[src/rtl/timer_irq_ctrl_if.sv]
// Peripheral bus and interrupt handshake between the pipeline and timer_irq_ctrl.
// master: pipeline / bus side.  slave: the timer controller.
interface timer_irq_ctrl_if;
  logic        peri_cre_i;
  logic        peri_cwe_i;
  logic [31:0] peri_addr_i;
  logic [31:0] peri_wdata_i;
  logic [31:0] peri_rdata_o;
  logic        irq_o;
  logic        irq_ack_i;

  modport master (
    output peri_cre_i, peri_cwe_i, peri_addr_i, peri_wdata_i, irq_ack_i,
    input  peri_rdata_o, irq_o
  );

  modport slave (
    input  peri_cre_i, peri_cwe_i, peri_addr_i, peri_wdata_i, irq_ack_i,
    output peri_rdata_o, irq_o
  );
endinterface

[src/rtl/timer_irq_ctrl.sv]
// Memory-mapped timer with TH (reload), TL (counter), TCON (control/status),
// an optional 8-bit prescaler and a level interrupt held until acknowledged.
// Optional feature macro: TIMER_PRESCALER_EN (PRESC register and pcnt logic).
// Without it PRESC reads zero, writes to it are ignored, and every enabled
// cycle is a tick.
module timer_irq_ctrl #(
  parameter logic [31:0] BASE_ADDR = 32'h4000_0000
) (
  input logic             clk,
  input logic             rst,
  timer_irq_ctrl_if.slave bus
);

  localparam logic [31:0] ADDR_TH    = BASE_ADDR + 32'h0000_0000;
  localparam logic [31:0] ADDR_TL    = BASE_ADDR + 32'h0000_0004;
  localparam logic [31:0] ADDR_TCON  = BASE_ADDR + 32'h0000_0008;
`ifdef TIMER_PRESCALER_EN
  localparam logic [31:0] ADDR_PRESC = BASE_ADDR + 32'h0000_0018;
`endif

  typedef enum logic [1:0] {
    IDLE = 2'd0,
    PEND = 2'd1,
    SERV = 2'd2
  } irq_state_e;

  logic [31:0] th_q, th_d;
  logic [31:0] tl_q, tl_d;
  logic        en_q, en_d;
  logic        ie_q, ie_d;
  logic        status_q, status_d;
  logic        ovr_q, ovr_d;
  logic        irq_q, irq_d;
  irq_state_e  state_q, state_d;

`ifdef TIMER_PRESCALER_EN
  logic [7:0]  presc_q, presc_d;
  logic [7:0]  pcnt_q, pcnt_d;
  logic        wr_presc_s;
`endif

  logic        wr_th_s, wr_tl_s, wr_tcon_s;
  logic        tick_s, ovf_s;
  logic        clr_status_s, clr_ovr_s;
  logic [31:0] rdata_s;

  assign wr_th_s   = bus.peri_cwe_i && (bus.peri_addr_i == ADDR_TH);
  assign wr_tl_s   = bus.peri_cwe_i && (bus.peri_addr_i == ADDR_TL);
  assign wr_tcon_s = bus.peri_cwe_i && (bus.peri_addr_i == ADDR_TCON);

  // status/ovr are cleared by writing 0 to their bit; writing 1 leaves them alone
  assign clr_status_s = wr_tcon_s && !bus.peri_wdata_i[2];
  assign clr_ovr_s    = wr_tcon_s && !bus.peri_wdata_i[3];

`ifdef TIMER_PRESCALER_EN
  assign wr_presc_s = bus.peri_cwe_i && (bus.peri_addr_i == ADDR_PRESC);
  assign tick_s     = en_q && (pcnt_q == presc_q);
`else
  assign tick_s     = en_q;
`endif

  assign ovf_s = tick_s && (tl_q == 32'hFFFF_FFFF);

`ifdef TIMER_PRESCALER_EN
  // Prescaler: count up to PRESC, wrap on tick, park at zero while disabled
  always_comb begin
    pcnt_d  = pcnt_q;
    presc_d = presc_q;
    if (!en_q) begin
      pcnt_d = 8'd0;
    end else if (tick_s) begin
      pcnt_d = 8'd0;
    end else begin
      pcnt_d = pcnt_q + 8'd1;
    end
    if (wr_presc_s) begin
      presc_d = bus.peri_wdata_i[7:0];
    end else begin
      presc_d = presc_q;
    end
  end
`endif

  // Counter, reload and control/status next-state; bus writes to TL beat the tick
  always_comb begin
    th_d     = th_q;
    tl_d     = tl_q;
    en_d     = en_q;
    ie_d     = ie_q;
    status_d = status_q;
    ovr_d    = ovr_q;

    if (wr_th_s) begin
      th_d = bus.peri_wdata_i;
    end else begin
      th_d = th_q;
    end

    if (wr_tl_s) begin
      tl_d = bus.peri_wdata_i;
    end else if (ovf_s) begin
      tl_d = th_q;
    end else if (tick_s) begin
      tl_d = tl_q + 32'd1;
    end else begin
      tl_d = tl_q;
    end

    if (wr_tcon_s) begin
      en_d = bus.peri_wdata_i[0];
      ie_d = bus.peri_wdata_i[1];
    end else begin
      en_d = en_q;
      ie_d = ie_q;
    end

    // An overflow always wins over a software clear of status; when both
    // coincide the overflow is treated as the first one, so ovr is untouched.
    if (ovf_s) begin
      status_d = 1'b1;
      if (clr_status_s) begin
        ovr_d = ovr_q;
      end else if (status_q) begin
        ovr_d = 1'b1;
      end else if (clr_ovr_s) begin
        ovr_d = 1'b0;
      end else begin
        ovr_d = ovr_q;
      end
    end else begin
      status_d = clr_status_s ? 1'b0 : status_q;
      ovr_d    = clr_ovr_s ? 1'b0 : ovr_q;
    end
  end

  // Interrupt handshake FSM; irq_o is the registered image of the PEND state
  always_comb begin
    state_d = state_q;
    case (state_q)
      IDLE: begin
        if (status_q && ie_q) begin
          state_d = PEND;
        end else begin
          state_d = IDLE;
        end
      end
      PEND: begin
        if (bus.irq_ack_i) begin
          state_d = SERV;
        end else if (!ie_q) begin
          state_d = IDLE;
        end else begin
          state_d = PEND;
        end
      end
      SERV: begin
        if (!status_q) begin
          state_d = IDLE;
        end else begin
          state_d = SERV;
        end
      end
      default: state_d = IDLE;
    endcase
    irq_d = (state_d == PEND);
  end

  // State registers, cleared asynchronously
  always_ff @(posedge clk or posedge rst) begin
    if (rst) begin
      th_q     <= 32'h0000_0000;
      tl_q     <= 32'h0000_0000;
      en_q     <= 1'b0;
      ie_q     <= 1'b0;
      status_q <= 1'b0;
      ovr_q    <= 1'b0;
      irq_q    <= 1'b0;
      state_q  <= IDLE;
`ifdef TIMER_PRESCALER_EN
      presc_q  <= 8'd0;
      pcnt_q   <= 8'd0;
`endif
    end else begin
      th_q     <= th_d;
      tl_q     <= tl_d;
      en_q     <= en_d;
      ie_q     <= ie_d;
      status_q <= status_d;
      ovr_q    <= ovr_d;
      irq_q    <= irq_d;
      state_q  <= state_d;
`ifdef TIMER_PRESCALER_EN
      presc_q  <= presc_d;
      pcnt_q   <= pcnt_d;
`endif
    end
  end

  // Combinational read mux; zero during reset, without read enable, or unmapped
  always_comb begin
    rdata_s = 32'h0000_0000;
    if (!rst && bus.peri_cre_i) begin
      case (bus.peri_addr_i)
        ADDR_TH:    rdata_s = th_q;
        ADDR_TL:    rdata_s = tl_q;
        ADDR_TCON:  rdata_s = {28'h000_0000, ovr_q, status_q, ie_q, en_q};
`ifdef TIMER_PRESCALER_EN
        ADDR_PRESC: rdata_s = {24'h00_0000, presc_q};
`endif
        default:    rdata_s = 32'h0000_0000;
      endcase
    end else begin
      rdata_s = 32'h0000_0000;
    end
  end

  assign bus.peri_rdata_o = rdata_s;
  assign bus.irq_o        = irq_q;

endmodule

[src/flat_wrapper.sv]
// flat-port wrapper written by rule: the top's interface ports become plain ports
module timer_irq_ctrl_flat 
#(
  parameter logic [31:0] BASE_ADDR = 32'h4000_0000
)
  (clk, rst, bus_peri_cre_i, bus_peri_cwe_i, bus_peri_addr_i, bus_peri_wdata_i, bus_irq_ack_i, bus_peri_rdata_o, bus_irq_o);
  timer_irq_ctrl_if bus_i ();
  input logic clk;
  input logic rst;
  input wire logic [$bits(bus_i.peri_cre_i)-1:0] bus_peri_cre_i;
  input wire logic [$bits(bus_i.peri_cwe_i)-1:0] bus_peri_cwe_i;
  input wire logic [$bits(bus_i.peri_addr_i)-1:0] bus_peri_addr_i;
  input wire logic [$bits(bus_i.peri_wdata_i)-1:0] bus_peri_wdata_i;
  input wire logic [$bits(bus_i.irq_ack_i)-1:0] bus_irq_ack_i;
  output wire logic [$bits(bus_i.peri_rdata_o)-1:0] bus_peri_rdata_o;
  output wire logic [$bits(bus_i.irq_o)-1:0] bus_irq_o;
  assign bus_i.peri_cre_i = bus_peri_cre_i;
  assign bus_i.peri_cwe_i = bus_peri_cwe_i;
  assign bus_i.peri_addr_i = bus_peri_addr_i;
  assign bus_i.peri_wdata_i = bus_peri_wdata_i;
  assign bus_i.irq_ack_i = bus_irq_ack_i;
  assign bus_peri_rdata_o = bus_i.peri_rdata_o;
  assign bus_irq_o = bus_i.irq_o;
  timer_irq_ctrl #(.BASE_ADDR(BASE_ADDR)) u_core (.clk(clk), .rst(rst), .bus(bus_i));
endmodule
[config.mk]
export PLATFORM = ihp-sg13g2
export DESIGN_NAME = timer_irq_ctrl_flat
export DESIGN_NICKNAME = d
export VERILOG_FILES = /design/src/rtl/timer_irq_ctrl_if.sv /design/src/rtl/timer_irq_ctrl.sv /design/src/flat_wrapper.sv
export SDC_FILE = /design/constraint.sdc
export NUM_CORES = 1
export LEC_CHECK = 0
export ABC_AREA = 1
export BUFFER_PORTS_ARGS = -buffer_cell sg13g2_buf_2
export CAP_MARGIN = 20
export CORE_ASPECT_RATIO = 1.4
export CORE_MARGIN = 20
export CORE_UTILIZATION = 50
export CTS_CLUSTER_DIAMETER = 60
export DETAILED_ROUTE_END_ITERATION = 10
export PLACE_DENSITY_LB_ADDON = 0.25
export SYNTH_ARGS = -nofsm -noshare
export SYNTH_HDL_FRONTEND = slang
export SYNTH_SLANG_ARGS = --single-unit
[constraint.sdc]
create_clock -name clk -period 4.62 [get_ports clk]
set_input_delay 1.386 -clock clk [delete_from_list [all_inputs] [get_ports clk]]
set_output_delay 1.386 -clock clk [all_outputs]
set_load 0.005 [all_outputs]
# Yosys cells after proc, flatten, opt, wreduce, memory -nomap -nowiden
# Index checks and enable logic that the tools add are counted.
word_totals:
  register_bits: 71
  output_inout_bits: 33
  elab_cells: 47
classes:
  addsub: 1
  eq_ne: 8
  mux: 16
  n_reduce_logical: 14
ops:
  columns: ["operator", "n"]
  rows:
  - ["32-bit 2-to-1 mux", 4]
  - ["32-bit by 31-bit equality test with 1-bit output, second input constant", 3]
  - ["32-bit one-hot mux with 3 select lines", 1]
  - ["32-bit by 1-bit adder with 32-bit output, second input constant", 1]
  - ["32-bit equality test, second input constant", 1]
  - ["1-bit logical AND", 8]
  - ["1-bit 2-to-1 mux", 8]
  - ["2-bit one-hot mux with 3 select lines", 1]
  - ["2-bit by 1-bit equality test with 1-bit output, second input constant", 2]
  - ["2-bit 2-to-1 mux", 2]
  - ["1-bit zero test", 3]
  - ["3-bit nonzero test", 1]
  - ["2-bit equality test, second input constant", 1]
  - ["2-bit zero test", 1]
  - ["2-bit != test, second input constant", 1]
  - ["2-bit nonzero test", 1]

# Longest topological paths before layout
# Gate-level depths: netlist of run 1.
depth:
  word_depth: 7
  mapped_depth: 17
  ltp_nobuf: 16

# Least setup slack after synthesis of run 1
# OpenSTA, ideal clock, no wires.
synth_path:
  path_type: "input-to-output"
  from: "input port rst"
  to: "output port bus_peri_rdata_o[2]"
  t_arrival_ns: 3.006
  t_required_ns: 3.234
  slack_ns: 0.228
  path_stages: 4
  path_buffers: 1
  cell_sequence: "inv_1 -> nand2_1 -> buf_1 -> a21oi_1"
synth_via:
  elab_chain_cells: 3
synth_lines:
  columns: ["element", "line", "rtl"]
  rows:
  - ["start, declared", "flat_wrapper.sv:9", "input logic rst;"]
  - ["1-bit zero test (no line)", null, null]
  - ["1-bit logical AND", "timer_irq_ctrl.sv:202", "if (!rst && bus.peri_cre_i) begin"]
  - ["32-bit 2-to-1 mux", "timer_irq_ctrl.sv:202", null]
  - ["end, declared", "flat_wrapper.sv:15", "output wire logic [$bits(bus_i.peri_rdata_o)-1:0] bus_peri_rdata_o;"]
# Every way passes these cells.

# Worst setup path in the final report of run 1
layout_path:
  from: "input port bus_peri_addr_i[31]"
  to: "output port bus_peri_rdata_o[16]"
layout_via:
  elab_chain_cells: 3
  elab_cells_between_ends: 5
  cone_classes: "3 x eq/ne; 2 x mux"
layout_lines:
  columns: ["element", "line", "rtl"]
  rows:
  - ["start, declared", "flat_wrapper.sv:12", "input wire logic [$bits(bus_i.peri_addr_i)-1:0] bus_peri_addr_i;"]
  - ["32-bit by 31-bit equality test with 1-bit output", "timer_irq_ctrl.sv:203", "case (bus.peri_addr_i)"]
  - ["32-bit one-hot mux with 3 select lines (*)", "timer_irq_ctrl.sv:203", null]
  - ["32-bit 2-to-1 mux (*)", "timer_irq_ctrl.sv:202", null]
# Every way passes the cells marked *; elsewhere a longest branch is shown, timed or not.

==> results.md, run 1 <==
| Group | Metric | Reported |
| --- | --- | --- |
| detailed routing | First-pass iteration count of the detailed router | 5 |
| critical path | Data arrival, critical path | 2800 ps |
| power and ir drop | Cell leakage power | 390 nW |
| yosys | Count of yosys warnings during synthesis | 1 |
| placement | Area after DPL | 8990 µm² |
| yosys | Most common flop cell mapped by yosys | sg13g2_dfrbpq_1 |
| cts | Post-CTS Setup Repair Bufs | 0 |
| detailed routing | Average wire per cell in the routed design | 23.6 µm |
| cts | Clock Tree Buf Depth | 2 |
| critical path | CP Capture Type | output port |
| yosys | Sequential fraction of the synthesis area | 43.1% |
| yosys | Share of synthesized cell area in and, or, nand and nor gates | 21.2% |
| cts | Cts hold-fix bufs | 0 |
| timing | Setup-violating endpoint count in the final report | 0 |
| power and ir drop | Pwr per Cell Area | 159 nW/µm² |
| detailed routing | Wire length on Metal4 | 942 µm |
| yosys | Post-synthesis mux area share | 0.456% |
| cts | Source-to-sink clock delay at the later pin of the worst-skew pair | 300 ps |
| placement | HPWL after detailed placement | 14500 µm |
| power and ir drop | Final Power | 1.56 mW |
| yosys | Dominant combinational cell family by area after synthesis | compound AO/OA/AOI/OAI gates |
| detailed routing | Via/cell ratio | 6.04 |
| global routing | GRT Resource Usage Total | 8.95% |
| worst hold path | Hold WC Path Type | reg2reg |
| cts | Buffer type at the clock tree root | sg13g2_buf_8 |
| timing | Maximum clock rate | 239 MHz |
| global routing | Total congestion overflow | 0 |
| job | Number of violations of the max-capacitance limit | 0 |
| yosys | Dominant cells by area after synthesis | sg13g2_dfrbpq_1 43%, sg13g2_o21ai_1 11%, sg13g2_nand2_1 9.9% |
| floorplanning | CORE AREA | 15200 µm² |
| detailed routing | Antenna viol nets, final | 0 |
| placement | Worst setup slack after placement | 487 ps |
| cells and area | NumNets Final | 836 |
| detailed routing | Vias | 4684 |
| detailed routing | Metal3 wire length | 7880 µm |
| detailed routing | Iter 0 DRT Violations | 234 |
| global routing | Initial antenna violation count | 0 |
| critical path | Worst Path Class, Setup | in2out |
| yosys | Cell taking the most area after synthesis | sg13g2_dfrbpq_1 |
| timing | Max-slew violations | 0 |
| timing | Final period util | 90.5% |
| detailed routing | Detailed-route wire length | 18300 µm |
| cells and area | Number of fill cells in the layout | 837 |
| yosys | Fraction of synthesized cell area in xor and xnor cells | 0.547% |
| run status | Result of the run | finished with violations |
| timing | Worst setup margin | 437 ps |
| timing | Number of max-fanout violations in the final report | 1 |
| critical path | Kind of start point of the critical path | input pin |
| cells and area | Fraction of final layout cells with drive strength greater than 1 | 16.8% |
| critical path | Required time worst endpoint | 3230 ps |
| cells and area | Util after Layout | 64.3% |
| yosys | Number of flip-flops and latches in the synthesized netlist | 70 |
| global routing | Largest net degree at the start of global routing | 17 |
| cells and area | Antenna cell count | 0 |
| timing | Final critical-path required period | 4180 ps |
| detailed routing | Routed Metal2 length | 9420 µm |
| yosys | Count of different cell masters after synthesis | 25 |
| timing | Clock skew | 10.4 ps |
| timing | Unrepaired setup endpoints after global routing | false |
| floorplanning | Top-level port count | 102 |
| placement | Routability-driven placement congestion ratio | 0.588 |
| timing | Final hold vios | 0 |
| yosys | Fraction of post-synthesis cell area in the top cell type by area | 43.1% |
| critical path | Largest fanout on the critical path | 8 |
| yosys | Instance count of the mapped netlist | 625 |
| yosys | Post-synthesis compound-gate area fraction | 23.2% |
| floorplanning | Y dimension of the die | 189 µm |
| cts | H-tree depth | 4 |
| yosys | Most frequent cells after synthesis | 111 x sg13g2_inv_1, 108 x sg13g2_nand2_1, 99 x sg13g2_o21ai_1 |
| timing | Hold WS | 303 ps |
| yosys | Most frequently used cell type in the post-synthesis netlist | sg13g2_inv_1 |
| timing | Sum of negative setup slack | 0 ps |
| yosys | Synth Net Count | 694 |
| cts | Total CTS buffers | 17 |
| cells and area | Area Growth Syn to Fin | 23.1% |
| placement | Placed cells | 748 |
| cts | Number of gates resized after CTS | 0 |
| cells and area | Area of all placed cells without fillers | 9790 µm² |
| floorplanning | Die Area | 27800 µm² |
| global routing | First-pass GRT wire length | 28800 µm |
| floorplanning | Total number of tap cells | 0 |
| global routing | Number of global-route vias before repair | 4630 |
| detailed routing | Total DRC errors in the routed layout | 0 |
| cells and area | Final standard cell count with taps included and fillers excluded | 775 |
| floorplanning | Initial core utilization | 52.2% |
| placement | Number of I/O port buffers | 101 |
| timing | Worst Tran Pin Value | 343 ps |
| cts | TritonCTS clock tree | built |
| yosys | Cell area after synthesis | 7960 µm² |
| floorplanning | Row Count | 38 |
| floorplanning | Die boundary width | 147 µm |
| run status | Violations in the final reports | max-fanout violations |
| power and ir drop | Maximum ir drop on the vdd rail | 1.86 mV |
| cts | CTS Sinks | 70 |
| critical path | Setup slack on the worst flop-to-flop path | 1700 ps |
| yosys | Avg Cell Area, Syn | 12.7 µm² |
| timing | Worst rel slew slack | 86.3% |
| cts | Clock-pin slew on the worst setup and hold paths | 30 ps |
[worst paths after layout]
| check | start | end | depth (start not counted) |
|---|---|---|---|
| worst max-delay path | bus_peri_addr_i[31] | bus_peri_rdata_o[16] | 11 |
| worst min-delay path | u_core.th_q[8] | u_core.th_q[8] | 2 |
| worst max register to register | u_core.tl_q[0] | u_core.tl_q[15] | 16 |
| worst min register to register | u_core.th_q[8] | u_core.th_q[8] | 2 |
| max in group asynchronous | rst | u_core.th_q[11] | 6 |
| min in group asynchronous | rst | u_core.th_q[0] | 2 |
[layout by cell type (no fill, tap or decap), types with 5 or more instances in the layout]
cell type          n
sg13g2_nand4_1     7
sg13g2_o21ai_1    99
sg13g2_inv_1     121
sg13g2_nand2_1   108
sg13g2_a21oi_1    60
sg13g2_nor4_1      9
sg13g2_nand3_1    11
sg13g2_buf_16     16
sg13g2_a22oi_1    36
sg13g2_nor2_1     45
sg13g2_and2_1      5
sg13g2_nor3_2      5
sg13g2_buf_1      52
sg13g2_dfrbpq_1   70
sg13g2_nor3_1      6
sg13g2_buf_2     104
[kinds of logic (layout without fill, tap and decap cells)]
| group | count (synthesis) | count (layout) |
|---|---|---|
| AND/OR/NAND/NOR | 208 | 208 |
| AO/OA/AOI/OAI | 196 | 196 |
| buffers and inverters | 146 | 296 |
| flip-flops | 70 | 70 |
| XOR/XNOR | 3 | 3 |
| multiplexers | 2 | 2 |
[routing by layer]
layer,vias to the layer above,share of wire (%),GRT usage (%)
Metal5,-,0.17,0
Metal4,4,5.2,0.429
Metal3,185,43,13.7
Metal2,2095,52,22.8
Metal1,2400,-,-
[report_power, final]
part	switching [mW]	internal (mW)	total, mW
Clock	0.213	0.524	0.737
Sequential	0.0000000415	0.782	0.782
Combinational	0.0235	0.0190	0.0426
[state kept, by name, summed over array words and instances (netlist names)]
name / cells
u_core.bus.irq_o: 1
u_core.status_q: 1
u_core.en_q: 1
u_core.th_q: 32
u_core.ovr_q: 1
u_core.tl_q: 32
u_core.ie_q: 1
u_core.state_q: 1
[cell type report]
| class | count | area (µm²) | share of cell area, % |
|---|---|---|---|
| multi-input combinational | 409 | 3610 | 36.9 |
| sequential | 70 | 3430 | 35.0 |
| timing repair buffer | 157 | 1340 | 13.6 |
| clock buffer | 17 | 749 | 7.65 |
| inverter | 112 | 611 | 6.24 |
| clock inverter | 10 | 54.4 | 0.556 |
[worst max-delay path: stages]
cell            delay (ps)
sg13g2_buf_2            60
sg13g2_nor4_1          160
sg13g2_and2_1          140
sg13g2_nor2b_1         130
sg13g2_and2_1          120
sg13g2_and2_1          170
sg13g2_buf_4           160
sg13g2_buf_1           180
sg13g2_a22oi_1         100
sg13g2_nor2_1           90
sg13g2_buf_2           100
No activity file was read; power rests on OpenSTA's default activity.
==> inputs of run 2 (changes only) <==
Settings changed: ABC_AREA 1 to default.
==> run 2 against run 1 <==
Net effect:
- the flow still finishes with violations (max-fanout violations)
- combinational power is 8.5% higher
- first-iteration DRC count is 39% higher
- clock-buffer cell count stayed put
- hold slack worse by 16 ps
- critical path type unchanged
- critical endpoint is now bus_peri_rdata_o[12]
- sequential power is 2% higher
- global-route usage is 0.74 points higher
- power is 1.6% higher
- maximum frequency is 0.87% higher
- via count is 0.19% lower
==> results.md, run 2 <==
| Group | Metric | Reported |
| --- | --- | --- |
| yosys | Cell area after synthesis | 8590 µm² |
| power and ir drop | Pwr per Cell Area | 156 nW/µm² |
| yosys | Most frequent cells after synthesis | 70 x sg13g2_dfrbpq_1, 47 x sg13g2_a21oi_1, 47 x sg13g2_mux2_1 |
| detailed routing | Vias | 4675 |
| cts | Clock-pin slew on the worst setup and hold paths | 30 ps |
| cells and area | Most frequent standard cell in the layout excluding fill and tap cells | sg13g2_buf_2 |
| placement | Number of I/O port buffers | 101 |
| timing | Maximum clock rate | 241 MHz |
| global routing | First-pass GRT wire length | 31700 µm |
| global routing | Initial antenna violation count | 0 |
| timing | Worst Tran Pin Value | 532 ps |
| power and ir drop | Switching share of power | 15.2% |
| cells and area | Registers with the most flip-flops | u_core.th_q (32), u_core.tl_q (32) |
| cells and area | Number of fill cells in the layout | 909 |
| timing | Clock skew | 16.1 ps |
| floorplanning | CORE AREA | 16700 µm² |
| timing | Max-slew violations | 0 |
| detailed routing | First-pass iteration count of the detailed router | 4 |
| run status | Violations in the final reports | max-fanout violations |
| timing | Worst setup margin | 473 ps |
| run status | Result of the run | finished with violations |
| timing | Final hold vios | 0 |
| detailed routing | Average wire per cell in the routed design | 29.3 µm |
| timing | Final critical-path required period | 4150 ps |
| critical path | Kind of start point of the critical path | input pin |
| yosys | Most common flop cell mapped by yosys | sg13g2_dfrbpq_1 |
| cells and area | NumNets Final | 761 |
| critical path | Data arrival, critical path | 2760 ps |
| detailed routing | Antenna viol nets, final | 0 |
| yosys | Sequential fraction of the synthesis area | 39.9% |
| timing | Sum of negative setup slack | 0 ps |
| floorplanning | Row Count | 40 |
| power and ir drop | Maximum ir drop on the vdd rail | 2.34 mV |
| placement | Routability-driven placement congestion ratio | 0.670 |
| cells and area | Fraction of final layout cells with drive strength greater than 1 | 18.4% |
| timing | Final period util | 89.8% |
| timing | Setup-violating endpoint count in the final report | 0 |
| yosys | Count of yosys warnings during synthesis | 1 |
| cells and area | Top library cells by usage in the layout, fill and taps aside | 102 x sg13g2_buf_2, 70 x sg13g2_dfrbpq_1, 54 x sg13g2_buf_1 |
| power and ir drop | Sw Pwr | 241 µW |
| power and ir drop | Internal Dissipation | 1.35 mW |
| cells and area | Area Growth Syn to Fin | 18.5% |
| yosys | Dominant cells by area after synthesis | sg13g2_dfrbpq_1 40%, sg13g2_mux2_1 9.9%, sg13g2_a21oi_1 5.0% |
| job | Number of violations of the max-capacitance limit | 0 |
| power and ir drop | Cell leakage power | 462 nW |
| yosys | Cell taking the most area after synthesis | sg13g2_dfrbpq_1 |
| detailed routing | Detailed-route wire length | 20500 µm |
| cts | Cts hold-fix bufs | 0 |
| detailed routing | Via/cell ratio | 6.68 |
| cells and area | Util after Layout | 61.0% |
| yosys | Number of flip-flops and latches in the synthesized netlist | 70 |
| critical path | Required time worst endpoint | 3230 ps |
| power and ir drop | Combinational share of power | 2.9% |
| cells and area | Final standard cell count with taps included and fillers excluded | 700 |
| cts | Buffer type at the clock tree root | sg13g2_buf_8 |
| yosys | Fraction of post-synthesis cell area in the top cell type by area | 39.9% |
| timing | Worst rel slew slack | 78.8% |
| cts | CTS Sinks | 70 |
| placement | HPWL after detailed placement | 16500 µm |
| critical path | CP Capture Type | output port |
| worst hold path | Hold WC Path Type | reg2reg |
| detailed routing | Iter 0 DRT Violations | 325 |
| placement | Placed cells | 673 |
| cts | Source-to-sink clock delay at the later pin of the worst-skew pair | 310 ps |
| power and ir drop | Final Power | 1.59 mW |
| yosys | Count of different cell masters after synthesis | 32 |
| power and ir drop | Sequential Power Share | 50.5% |
| global routing | Largest net degree at the start of global routing | 17 |
| floorplanning | Die Area | 29400 µm² |
| floorplanning | Initial core utilization | 51.5% |
| floorplanning | Total number of tap cells | 0 |
| global routing | Number of global-route vias before repair | 4535 |
| cts | Number of gates resized after CTS | 0 |
| cells and area | Antenna cell count | 0 |
| global routing | Total congestion overflow | 0 |
| timing | Number of max-fanout violations in the final report | 1 |
| floorplanning | Top-level port count | 102 |
| floorplanning | Die boundary width | 151 µm |
| detailed routing | Total DRC errors in the routed layout | 0 |
| timing | Unrepaired setup endpoints after global routing | false |
| critical path | Largest fanout on the critical path | 8 |
| floorplanning | Y dimension of the die | 195 µm |
| yosys | Instance count of the mapped netlist | 574 |
| yosys | Most frequently used cell type in the post-synthesis netlist | sg13g2_dfrbpq_1 |
| cts | Post-CTS Setup Repair Bufs | 0 |
| global routing | GRT Resource Usage Total | 9.69% |
| cts | Total CTS buffers | 17 |
| placement | Worst setup slack after placement | 485 ps |
| cts | TritonCTS clock tree | built |
| critical path | Worst Path Class, Setup | in2out |
| yosys | Avg Cell Area, Syn | 15.0 µm² |
| yosys | Synth Net Count | 643 |
| cts | Clock Tree Buf Depth | 2 |
| power and ir drop | Power share of the clock group | 46.6% |
| cts | H-tree depth | 4 |
-- run 2: cell count changes in the layout (fill, tap and decap cells not counted), sizes merged, moves of 10 or more --
cell,previous run,this run
o21ai,99,31
and3,1,11
nor2b,4,32
inv,122,41
mux2,2,47
nor3,11,30
nand2,110,41
a21oi,60,47
a22oi,36,10
and4,0,11
nand4,7,26
a221oi,0,12
-- run 2: worst paths after layout --
kind / start / to / slack, ps / cells after the start
hold / removal: u_core.state_q[1] / u_core.bus.irq_o / 290 / 1
min in group asynchronous: rst / u_core.tl_q[25] / 1400 / 2
max in group asynchronous: rst / u_core.th_q[19] / 2160 / 6
hold reg to reg: u_core.state_q[1] / u_core.bus.irq_o / 290 / 1
setup reg to reg: u_core.tl_q[0] / u_core.tl_q[31] / 2550 / 9
setup / recovery: bus_peri_addr_i[31] / bus_peri_rdata_o[12] / 470 / 9
-- run 2: cell type report --
cell class              instances  area, µm²  area share (%)
clock buffers                  17        749            7.36
clock inverters                10       54.4           0.534
inverters                      31        169            1.66
multi-input cells             415       4450            43.7
flip-flops and latches         70       3430            33.7
repair buffers                157       1330            13.1
-- run 2: kinds of logic (layout without fill, tap and decap cells) --
| logic type | count (synthesis) | after routing | synth area share, % |
|---|---|---|---|
| buf+inv | 89 | 215 | 8.30 |
| compound gates | 108 | 108 | 12.7 |
| mux | 47 | 47 | 9.92 |
| simple gates | 256 | 256 | 28.5 |
| flops | 70 | 70 | 39.9 |
| xor+xnor | 4 | 4 | 0.676 |
-- run 2: metrics by stage --
stage               instance area [µm²]  hold slack, ps
floorplan                          8590             244
global placement                   9380             256
detailed placement                 9380             274
CTS                               10200             282
global route                      10200             280
finish                            10200             287
-- run 2: critical path: stages --
cell	delay, ps
sg13g2_buf_2	60
sg13g2_nor4_1	190
sg13g2_and4_1	260
sg13g2_and4_1	210
sg13g2_nand2_1	200
sg13g2_buf_4	170
sg13g2_buf_2	120
sg13g2_nor2_1	80
sg13g2_buf_2	90
-- run 2: power groups by stage --
stage / Sequential [mW] / Combinational, mW / Clock (mW)
3_3_place_gp: 0.808 / 0.0445 / 0
5_1_grt: 0.800 / 0.0503 / 0.776
6_report: 0.801 / 0.0462 / 0.740
3_5_place_dp: 0.808 / 0.0461 / 0
2_1_floorplan: 0.809 / 0.0160 / 0
4_1_cts: 0.801 / 0.0463 / 0.749
-- run 2: layer usage --
layer	share of wire (%)	global-route usage (%)	routed length, µm
Metal5	0.034	0	7
Metal4	5.4	0.909	1100
Metal2	54	24.9	11000
Metal3	41	14.1	8370
==> inputs of run 3 (changes only) <==
Settings changed: REMOVE_ABC_BUFFERS from default to 1.
==> run 3 against run 2 <==
Net effect:
- the flow still finishes with violations (max-fanout violations)
- first-iteration DRC count down 5.8%
- setup slack better by 15 ps
- sequential share of layout area hardly changed
- critical endpoint is now bus_peri_rdata_o[6]
- register-to-register slack better by 240 ps
- critical path depth unchanged
- sequential power barely moved
- final area decreased by 0.12%
- clock skew down 8.3 ps
- routed wire length down 2.1%
==> results.md, run 3 (synthesis gave the netlist of run 2 again) <==
| Group | Metric | Reported |
| --- | --- | --- |
| timing | Hold WS | 280 ps |
| power and ir drop | Maximum ir drop on the vdd rail | 4.72 mV |
| cells and area | Antenna cell count | 0 |
| critical path | Required time worst endpoint | 3230 ps |
| critical path | Cell repeated most along the worst path | sg13g2_buf_2 |
| timing | Final period util | 89.5% |
| critical path | Worst-path cell chain | buf_2 -> or4_1 -> nor4_2 -> and4_1 -> nand2_1 -> buf_4 -> buf_2 -> nor2_1 -> buf_2 |
| cells and area | Final standard cell count with taps included and fillers excluded | 698 |
| detailed routing | Wire length on Metal4 | 1070 µm |
| placement | HPWL after detailed placement | 15900 µm |
| critical path | Family of cells with the greatest summed delay on the critical path | simple AND/OR/NAND/NOR gates |
| detailed routing | Vias | 4590 |
| critical path | CP max-delay cell | sg13g2_and4_1 |
| global routing | Largest net degree at the start of global routing | 17 |
| placement | Placed cells | 671 |
| placement | Area after DPL | 9370 µm² |
| cells and area | Area of all placed cells without fillers | 10200 µm² |
| cells and area | NumNets Final | 759 |
| cts | Buffer type at the clock tree root | sg13g2_buf_8 |
| timing | Final hold vios | 0 |
| timing | Clock skew | 7.86 ps |
| global routing | GRT Resource Usage Total | 9.41% |
| cts | H-tree depth | 4 |
| cts | Cts hold-fix bufs | 0 |
| timing | Setup-violating endpoint count in the final report | 0 |
| cts | Post-CTS Setup Repair Bufs | 0 |
| floorplanning | Top-level port count | 102 |
| detailed routing | Detailed-route wire length | 20100 µm |
| critical path | Largest fanout on the critical path | 8 |
| detailed routing | Metal3 wire length | 7720 µm |
| cts | Number of gates resized after CTS | 0 |
| detailed routing | First-pass iteration count of the detailed router | 5 |
| cells and area | Fraction of final layout cells with drive strength greater than 1 | 18.6% |
| global routing | Initial antenna violation count | 0 |
| timing | Worst setup margin | 487 ps |
| floorplanning | Die boundary width | 151 µm |
| detailed routing | Average wire per cell in the routed design | 28.8 µm |
| timing | Worst Tran Pin Value | 514 ps |
| worst hold path | Hold WC Path Type | reg2reg |
| timing | Final critical-path required period | 4130 ps |
| job | Number of violations of the max-capacitance limit | 0 |
| placement | Worst setup slack after placement | 473 ps |
| detailed routing | Via/cell ratio | 6.58 |
| cells and area | Area Growth Syn to Fin | 18.4% |
| global routing | First-pass GRT wire length | 31100 µm |
| floorplanning | Y dimension of the die | 195 µm |
| cts | TritonCTS clock tree | built |
| critical path | Worst Path Class, Setup | in2out |
| detailed routing | Total DRC errors in the routed layout | 0 |
| timing | Unrepaired setup endpoints after global routing | false |
| cells and area | Registers with the most flip-flops | u_core.th_q (32), u_core.tl_q (32) |
| detailed routing | Routed Metal2 length | 11300 µm |
| cells and area | Util after Layout | 60.9% |
| run status | Result of the run | finished with violations |
| global routing | Total congestion overflow | 0 |
| power and ir drop | Pwr per Cell Area | 156 nW/µm² |
| cts | Total CTS buffers | 17 |
| power and ir drop | Cell leakage power | 465 nW |
| cts | Clock-pin slew on the worst setup and hold paths | 30 ps |
| cts | Clock Tree Buf Depth | 2 |
| critical path | CP Capture Type | output port |
| critical path | Count of buffer and inverter cells on the critical path | 4 |
| cts | Source-to-sink clock delay at the later pin of the worst-skew pair | 300 ps |
| run status | Violations in the final reports | max-fanout violations |
| cells and area | Most frequent standard cell in the layout excluding fill and tap cells | sg13g2_buf_2 |
| floorplanning | Initial core utilization | 51.5% |
| floorplanning | CORE AREA | 16700 µm² |
| global routing | Number of global-route vias before repair | 4465 |
| critical path | Delay of the slowest cell on the worst path | 230 ps |
| floorplanning | Row Count | 40 |
| timing | Worst rel slew slack | 79.5% |
| cells and area | Top library cells by usage in the layout, fill and taps aside | 103 x sg13g2_buf_2, 70 x sg13g2_dfrbpq_1, 51 x sg13g2_buf_1 |
| timing | Number of max-fanout violations in the final report | 1 |
| timing | Sum of negative setup slack | 0 ps |
| critical path | Data arrival, critical path | 2750 ps |
| placement | Routability-driven placement congestion ratio | 0.503 |
| floorplanning | Total number of tap cells | 0 |
| floorplanning | Die Area | 29400 µm² |
| power and ir drop | Final Power | 1.59 mW |
| detailed routing | Iter 0 DRT Violations | 306 |
| placement | Number of I/O port buffers | 101 |
| critical path | Kind of start point of the critical path | input pin |
| cts | CTS Sinks | 70 |
| timing | Maximum clock rate | 242 MHz |
| timing | Max-slew violations | 0 |
| detailed routing | Antenna viol nets, final | 0 |
==> run 3: cell count changes in the layout (fill, tap and decap cells not counted) <==
cell,change
sg13g2_buf_1,-3
sg13g2_buf_2,+1
==> run 3: worst register-to-register path, delay by kind of cell, from the launching register on <==
| family | cells | stage delay [ps] |
|---|---|---|
| DFF | 1 | 240 |
| and+or+nand+nor | 4 | 1130 |
| buffers and inverters | 1 | 190 |
| AOI/OAI and AO/OA | 1 | 150 |
==> run 3: cell type report <==
cell class                      instances  area [µm²]
Clock buffer                           17         749
Sequential cell                        70        3430
Multi-Input combinational cell        415        4450
Fill cell                             886        6520
Clock inverter                         10        54.4
Timing Repair Buffer                  155        1320
Inverter                               31         169
==> run 3: routing by layer <==
layer	global-route usage, %	share of wire (%)	vias up
Metal2	25.6	56	2105
Metal5	0	0	-
Metal1	-	-	2329
Metal3	13.1	38	156
Metal4	0.136	5.3	0
==> run 3: power breakdown <==
part,internal [mW],total (mW),switching (mW)
clock network,0.524,0.743,0.218
logic,0.0208,0.0458,0.0249
registers,0.801,0.801,0.000000108
total,1.35,1.59,0.243
==> run 3: final timing paths <==
kind | startpoint | to | slack [ps] | depth (start not counted)
max | bus_peri_addr_i[9] | bus_peri_rdata_o[6] | 490 | 9
min | u_core.state_q[1] | u_core.bus.irq_o | 280 | 1
max reg2reg | u_core.tl_q[17] | u_core.tl_q[8] | 2790 | 6
min reg2reg | u_core.state_q[1] | u_core.bus.irq_o | 280 | 1
max in group asynchronous | rst | u_core.tl_q[19] | 2350 | 5
min in group asynchronous | rst | u_core.ie_q | 1460 | 2
